$ cat src/rtl/data_mem_mmio.sv
// Data-memory stage of the single-cycle MIPS core: a word RAM with combinational reads, plus a
// memory-mapped I/O block holding a GPIO register and a compare/reload timer with an interrupt.
module data_mem_mmio #(
    parameter int unsigned MEM_WORDS = 64,
    parameter logic [31:0] IO_BASE   = 32'hFFFF_0000
) (
    input  logic        i_clk,
    input  logic        reset,
    input  logic        i_we,
    input  logic [31:0] i_addr,
    input  logic [31:0] i_wdata,
    output logic [31:0] o_rdata,
    output logic [31:0] o_gpio,
    output logic        o_irq,
    output logic        o_fault
);

    localparam int unsigned AW       = $clog2(MEM_WORDS);
    localparam logic [31:0] RamBytes = 32'(MEM_WORDS * 4);

    logic [31:0] mem [MEM_WORDS];

    logic [31:0] gpio_q, gpio_d;
    logic [31:0] count_q, count_d;
    logic [31:0] cmp_q, cmp_d;
    logic        en_q, en_d;
    logic        reload_q, reload_d;
    logic        irq_en_q, irq_en_d;
    logic        flag_q, flag_d;

    logic [31:0] io_off;
    logic        aligned, ram_sel, io_sel, wr_ok, match;
    logic        wr_gpio, wr_count, wr_cmp, wr_ctrl;
    logic [AW-1:0] ram_idx;

    // Address decode; the fault flag depends on the address alone, never on i_we.
    always_comb begin
        io_off   = i_addr - IO_BASE;
        aligned  = (i_addr[1:0] == 2'b00);
        ram_sel  = (i_addr < RamBytes);
        io_sel   = !ram_sel && (io_off < 32'd16);
        o_fault  = !aligned || !(ram_sel || io_sel);
        wr_ok    = i_we && !o_fault;
        ram_idx  = i_addr[AW+1:2];
        wr_gpio  = wr_ok && io_sel && (io_off[3:2] == 2'd0);
        wr_count = wr_ok && io_sel && (io_off[3:2] == 2'd1);
        wr_cmp   = wr_ok && io_sel && (io_off[3:2] == 2'd2);
        wr_ctrl  = wr_ok && io_sel && (io_off[3:2] == 2'd3);
    end

    always_comb begin
        o_rdata = 32'd0;
        if (!o_fault) begin
            if (ram_sel) begin
                o_rdata = mem[ram_idx];
            end else begin
                unique case (io_off[3:2])
                    2'd0: o_rdata = gpio_q;
                    2'd1: o_rdata = count_q;
                    2'd2: o_rdata = cmp_q;
                    2'd3: o_rdata = {23'd0, flag_q, 5'd0, irq_en_q, reload_q, en_q};
                endcase
            end
        end
    end

    // Match is evaluated on pre-edge COUNT/CMP/EN, so same-cycle stores cannot mask it.
    always_comb begin
        match    = (count_q == cmp_q);
        gpio_d   = wr_gpio ? i_wdata : gpio_q;
        cmp_d    = wr_cmp ? i_wdata : cmp_q;
        en_d     = wr_ctrl ? i_wdata[0] : en_q;
        reload_d = wr_ctrl ? i_wdata[1] : reload_q;
        irq_en_d = wr_ctrl ? i_wdata[2] : irq_en_q;

        count_d = count_q;
        if (wr_count) begin
            count_d = i_wdata;
        end else if (en_q && match) begin
            count_d = reload_q ? 32'd0 : count_q + 32'd1;
        end else if (en_q) begin
            count_d = count_q + 32'd1;
        end

        flag_d = flag_q;
        if (en_q && match) begin
            flag_d = 1'b1;
        end else if (wr_ctrl && i_wdata[8]) begin
            flag_d = 1'b0;
        end
    end

    always_ff @(posedge i_clk) begin
        if (reset) begin
            gpio_q   <= 32'd0;
            count_q  <= 32'd0;
            cmp_q    <= 32'hFFFF_FFFF;
            en_q     <= 1'b0;
            reload_q <= 1'b0;
            irq_en_q <= 1'b0;
            flag_q   <= 1'b0;
        end else begin
            gpio_q   <= gpio_d;
            count_q  <= count_d;
            cmp_q    <= cmp_d;
            en_q     <= en_d;
            reload_q <= reload_d;
            irq_en_q <= irq_en_d;
            flag_q   <= flag_d;
        end
    end

    // RAM is deliberately left out of reset.
    always_ff @(posedge i_clk) begin
        if (wr_ok && ram_sel) begin
            mem[ram_idx] <= i_wdata;
        end
    end

    assign o_gpio = gpio_q;
    assign o_irq  = flag_q & irq_en_q;

endmodule
$ cat config.mk
export PLATFORM = ihp-sg13g2
export DESIGN_NAME = data_mem_mmio
export DESIGN_NICKNAME = d
export VERILOG_FILES = /design/src/rtl/data_mem_mmio.sv
export SDC_FILE = /design/constraint.sdc
export NUM_CORES = 2
export LEC_CHECK = 0
export BUFFER_PORTS_ARGS = -buffer_cell sg13g2_buf_1
export CAP_MARGIN = 20
export CORE_ASPECT_RATIO = 0.7
export CORE_MARGIN = 20
export CORE_UTILIZATION = 45
export CTS_CLUSTER_SIZE = 8
export DETAILED_ROUTE_END_ITERATION = 10
export SETUP_SLACK_MARGIN = 0.1
export SYNTH_ARGS = -nofsm -noshare
export SYNTH_HDL_FRONTEND = slang
export SYNTH_SLANG_ARGS = --single-unit
$ cat constraint.sdc
create_clock -name i_clk -period 2.9 [get_ports i_clk]
set_input_delay 0.435 -clock i_clk [delete_from_list [all_inputs] [get_ports i_clk]]
set_output_delay 0.435 -clock i_clk [all_outputs]
set_load 0.01 [all_outputs]
Word level (Yosys, flattened, before mapping)
Memory sizes are Yosys's and may differ from the RTL's.
Index checks and enable logic that the tools add are counted.
{ "totals": {"mem_bits_rw": 2048, "rom_bits": 0, "latch_bits": 0, "input_bits": 67, "n_memories": 1, "wordCells": 48, "reg_bits": 100} }
{ "mem_list": {"columns": ["memory", "words", "width", "read_ports", "rd_ports_with_merged_regs", "write_ports", "line_no", "rtl"], "rows": [
  ["mem", 64, 32, 1, 0, 1, "21", "logic [31:0] mem [MEM_WORDS];"]
]} }
{ "op_classes": {"mul": 0, "bitwise": 1, "eq_ne": 4, "mux": 11, "order_cmp": 2, "shift": 0, "div_mod_pow": 0, "add_sub_neg": 2, "n_reduce_logical": 20} }
{ "op_table": {"columns": ["cell", "count"], "rows": [
  ["two-way mux 32 bit", 6],
  ["one-hot mux 32 bit (4 select lines)", 1],
  ["adder 32 x 1 -> 32 bit, second input constant", 1],
  ["equality test 32 bit", 1],
  ["less-than comparator 32 x 5 -> 1 bit, second input constant", 1],
  ["less-than comparator 32 x 9 -> 1 bit, second input constant", 1],
  ["subtractor 32 bit, second input constant", 1],
  ["logical AND 1 bit", 10],
  ["equality test 2 bit, second input constant", 2],
  ["logical NOT 1 bit", 4],
  ["logical NOT 2 bit", 2],
  ["two-way mux 1 bit", 4],
  ["nonzero test 3 bit", 1],
  ["equality test 2 x 1 -> 1 bit, second input constant", 1],
  ["logical OR 1 bit", 2],
  ["nonzero test 2 bit", 1],
  ["AND 1 bit", 1]
]} }

Logic depth before layout (Yosys ltp)
{ "logic_depth": {"depth_word": 13, "mapped_depth": 12, "depth_no_buf": 7} }

Least setup slack after synthesis
OpenSTA, ideal clock, no wires.
{ "synth_timing": {"path_type": "input -> output", "start": "input port i_addr[3]", "end": "output port o_rdata[5]", "required_ns": 2.465, "cell_stages": 9, "slack_ns": 0.881, "arrival_time_ns": 1.584, "cell_sequence": "buf_8 buf_8 buf_4 buf_4 mux4_1 mux2_1 a221oi_1 nor2b_1 a221oi_1"} }
{ "synth_between": {"elab_chain_len": 7} }
{ "synth_lines": {"columns": ["element", "line_no", "rtl"], "rows": [
  ["start, declared", "10", "input logic [31:0] i_addr,"],
  ["subtractor 32 bit / less-than comparator 32 x 9 -> 1 bit (equally long branches)", "38, 40", null],
  ["less-than comparator 32 x 5 -> 1 bit / logical NOT 1 bit (equally long branches)", "41", "io_sel = !ram_sel && (io_off < 32'd16);"],
  ["logical AND 1 bit", "41", null],
  ["logical OR 1 bit", "42", "o_fault = !aligned || !(ram_sel || io_sel);"],
  ["logical NOT 1 bit", "42", null],
  ["logical OR 1 bit", "42", null],
  ["two-way mux 32 bit *", "53", "if (!o_fault) begin"],
  ["end, declared", "12", "output logic [31:0] o_rdata,"]
]} }
Every way passes the cells marked *; elsewhere a longest branch is shown, timed or not.

Final worst setup path
{ "layout_timing": {"start": "input port i_addr[2]", "end": "output port o_rdata[18]"} }
The elaborated chain is that of the path after synthesis.

==> flow_summary.json <==
{
  "status": "complete, no violations",
  "synth_cell_types": 43,
  "synth-compound-area-share": 0.06858,
  "synthSimpleGateAreaFrac": 0.04364,
  "p_clk_frac": 0.408,
  "drc": 0,
  "seqPwrFrac": 0.555,
  "cp.arrival_ns": 2.42,
  "endpoint_kind": "primary output",
  "skew_ns": 0.01648,
  "path_class": "primary input to primary output",
  "drv_fanout": 0,
  "syn-instance-count": 7735,
  "drt_wl_total_mm": 498.9,
  "drt_first_pass_iters": 5,
  "grtUsageTotal": 0.1281,
  "overflow": 0,
  "vias_per_cell": 6.435,
  "max_freq_mhz": 349.8,
  "cts_buffer_depth": 4,
  "portBuffers": 132,
  "worstPathMaxFanout": 7,
  "htreeDepth": 6,
  "maxCapViolations": 0,
  "dp.final_hpwl_mm": 387.8,
  "wl_metal3_mm": 254.2,
  "path_clk_slew_ns": 0.02,
  "start_util": 0.4530,
  "powerDensity_nw_per_um2": 313.7,
  "coreArea_um2": 425400,
  "die_h_um": 587.5,
  "first_iter_violations": 4344,
  "swShare": 0.1592,
  "drive_gt1_frac": 0.1329,
  "cp.required_ns": 2.47,
  "vias": 72240,
  "holdCritPathClass": "primary input to flip-flop",
  "dieArea_um2": 482900,
  "synthMuxAreaShare": 0.2434,
  "tightest_slew_ns": 0.6519,
  "period_share": 0.9857,
  "min_delay_worst_endpoint": "mem[10][21]",
  "p_comb_frac": 0.037,
  "timing.rr.start": "count_q[26]",
  "cts-root-buf": "buf_16",
  "placed_cell_area_um2": 209200,
  "fin_nets": 11240,
  "area_growth_pct": 19.52,
  "cts-buffers-inserted": 342,
  "instances_no_fill": 11230,
  "yosysWarnings": 1,
  "fin_util": 0.5414,
  "dr_wl_metal4_mm": 17.91,
  "yosys_register_bits": 2148,
  "min_from": "i_wdata[21]",
  "power.internal_w": 0.06073,
  "place_congestion": 0.5153,
  "nFillCells": 21400,
  "grt_pass1_wl_mm": 692.7,
  "wl_metal2_mm": 224.9,
  "synth-seq-area-share": 0.5462,
  "hold_depth": 2,
  "ant_nets": 0,
  "rsz0062_at_grt": "yes",
  "post-route-min-period_ns": 2.859,
  "num_rows": 144,
  "netSwitchingPower_w": 0.01150,
  "peakVddDrop_v": 0.01190,
  "n_tap_cell": 0,
  "synth_comb_area_leader": "multiplexers",
  "antenna_found_initial": 10,
  "die_x_um": 822.1,
  "reg2reg_to": "count_q[4]",
  "design_area_um2": 230300,
  "grt_max_degree": 9,
  "worst-r2r-setup-slack_ns": 0.16,
  "start_kind": "primary input",
  "cts_sinks": 2148,
  "place_inst": 10740,
  "synth_xor_area_frac": 0.002411,
  "relSlewSlack": 0.7400,
  "cts_tree": "built",
  "p_leak_nw": 14010,
  "slew_violations": 0,
  "avgSynthCellArea_um2": 24.91,
  "reg2reg_depth": 9,
  "io_pins": 133,
  "hold_viol": 0,
  "holdBufCountCts": 0,
  "clk_latency_ns": 0.44,
  "grt_pass1_vias": 75990,
  "final-setup-viol-count": 0,
  "wire_per_inst_um": 44.43,
  "synth_area_um2": 192700
}
synthesized netlist by cell type:
| cell | n | area (um^2) |
|---|---|---|
| dfrbpq_1 | 2148 | 105200 |
| nor4_2 | 8 | 174.2 |
| o21ai_1 | 337 | 3057 |
| and3_2 | 4 | 50.80 |
| xnor2_1 | 7 | 101.6 |
| buf_4 | 177 | 2569 |
| inv_4 | 1 | 10.89 |
| a21o_1 | 44 | 558.8 |
| nand3_1 | 77 | 698.5 |
| mux2_1 | 2177 | 39500 |
| xor2_1 | 25 | 362.9 |
| buf_8 | 262 | 6180 |
| a21oi_1 | 188 | 1706 |
| inv_1 | 31 | 168.7 |
| nor3_1 | 40 | 362.9 |
| mux2_2 | 10 | 199.6 |
| nand2_2 | 42 | 457.2 |
| nand3b_1 | 3 | 38.10 |
| tiehi | 1 | 7.258 |
| buf_16 | 134 | 6078 |
| or2_2 | 1 | 10.89 |
| and2_1 | 21 | 190.5 |
| nor4_1 | 17 | 185.1 |
| nand4_1 | 70 | 762.0 |
| or3_1 | 3 | 38.10 |
| and3_1 | 18 | 228.6 |
| dlygate4sd2_1 | 60 | 870.9 |
| and4_1 | 11 | 159.7 |
| or2_1 | 21 | 190.5 |
| mux4_1 | 189 | 7201 |
| buf_2 | 119 | 1080 |
| nor2_2 | 9 | 97.98 |
| or4_1 | 5 | 72.58 |
| nor2b_1 | 58 | 526.2 |
| buf_1 | 201 | 1459 |
| nand2_1 | 386 | 2801 |
| inv_2 | 2 | 14.52 |
| nand2b_1 | 53 | 480.8 |
| a22oi_1 | 453 | 4914 |
| a221oi_1 | 205 | 2976 |
| nor2_1 | 113 | 820.1 |
| nor3_2 | 3 | 48.99 |
| nor2b_2 | 1 | 12.70 |
critical path, stage by stage:
cell and delay (ns):
buf_16 0.05, buf_16 0.07, buf_16 0.08, buf_8 0.07
nor2b_2 0.03, and2_2 0.13, buf_8 0.09, buf_16 0.08
buf_16 0.08, buf_8 0.07, a22oi_1 0.10, nand4_1 0.17
mux2_2 0.21, a221oi_1 0.33, buf_8 0.18, a221oi_1 0.11
buf_2 0.13
sequential cells by signal (all words and copies together) (netlist names):
| signal | cells |
|---|---|
| en_q | 1 |
| irq_en_q | 1 |
| count_q | 32 |
| o_gpio | 32 |
| cmp_q | 32 |
| flag_q | 1 |
| reload_q | 1 |
| mem | 2048 |
power groups by stage:
stage          Sequential [W]  Clock [W]  Combinational, W
2_1_floorplan          0.0404          0           0.00152
3_3_place_gp           0.0404          0           0.00238
3_5_place_dp           0.0404          0           0.00240
4_1_cts                0.0401     0.0293           0.00249
5_1_grt                0.0401     0.0304           0.00285
6_report               0.0401     0.0295           0.00268
layer usage:
metal | vias up | global-route usage | share of wire
Metal5 | - | 0.001145 | 0.0037
Metal3 | 1952 | 0.2397 | 0.51
Metal4 | 114 | 0.006149 | 0.036
Metal2 | 35270 | 0.2669 | 0.45
Metal1 | 34910 | - | -
cell type report:
type	count	area [um^2]	area share
Sequential cell	2148	105200	0.4570
Multi-Input combinational cell	4599	69250	0.3007
Timing Repair Buffer	1900	22160	0.09621
Clock buffer	393	17830	0.07741
Tie cell	2148	15590	0.06770
Inverter	34	199.6	0.0008667
Antenna cell	4	21.77	0.00009455
Clock inverter	1	10.89	0.00004727
placed cells by master (no fill, tap or decap), types with 17 or more instances in the layout:
master       n
mux4_1     189
inv_1       30
a21o_1      42
buf_1      951
mux2_2      17
nand3_1     77
or2_1       21
nor2_1     102
nor2b_1     48
nor2_2      20
buf_16     444
o21ai_1    337
mux2_1    2170
nand2_2     45
nand2b_1    51
xor2_1      25
a221oi_1   205
nand2_1    383
tiehi     2148
nand4_1     70
buf_2      394
dfrbpq_1  2148
buf_8      226
buf_4      278
nor3_1      37
a21oi_1    177
a22oi_1    453
stage by stage:
| step | total power (W) | TNS (ns) | hold WS [ns] | worst slack, ns |
|---|---|---|---|---|
| after floorplan | 0.04192 | 0 | 0.2621 | 0.8807 |
| after global placement | 0.04278 | -6.363 | 0.2711 | -0.4485 |
| after detailed placement | 0.04280 | -6.632 | 0.2755 | -0.4406 |
| after CTS | 0.07189 | -0.04115 | 0.1043 | -0.01786 |
| after global routing | 0.07333 | -0.3725 | 0.1328 | -0.09503 |
| final | 0.07225 | 0 | 0.2754 | 0.04138 |
how the worst max path moves through the flow:
stage               slack [ns]  cells after the start  startpoint          end
floorplan                 0.88                      9   i_addr[3]   o_rdata[5]
global placement         -0.45                     16   i_addr[3]  o_rdata[18]
detailed placement       -0.44                     16   i_addr[3]  o_rdata[18]
CTS                      -0.02                     15   i_addr[2]   o_rdata[8]
global route              -0.1                     18   i_addr[2]   o_rdata[7]
finish                    0.04                     17   i_addr[2]  o_rdata[18]
timing repair:
item	4_1_cts	5_1_grt
gates resized for setup	178	180
pin swaps	75	121
endpoints found under the setup margin	32	32
setup buffers	44	44
logic make-up after synthesis:
logic type	count (synthesis)
other cells	1
compound gates	1227
simple gates	964
xor+xnor	32
buf+inv	987
flops	2148
mux	2376
No activity file was read; power rests on OpenSTA's default activity.
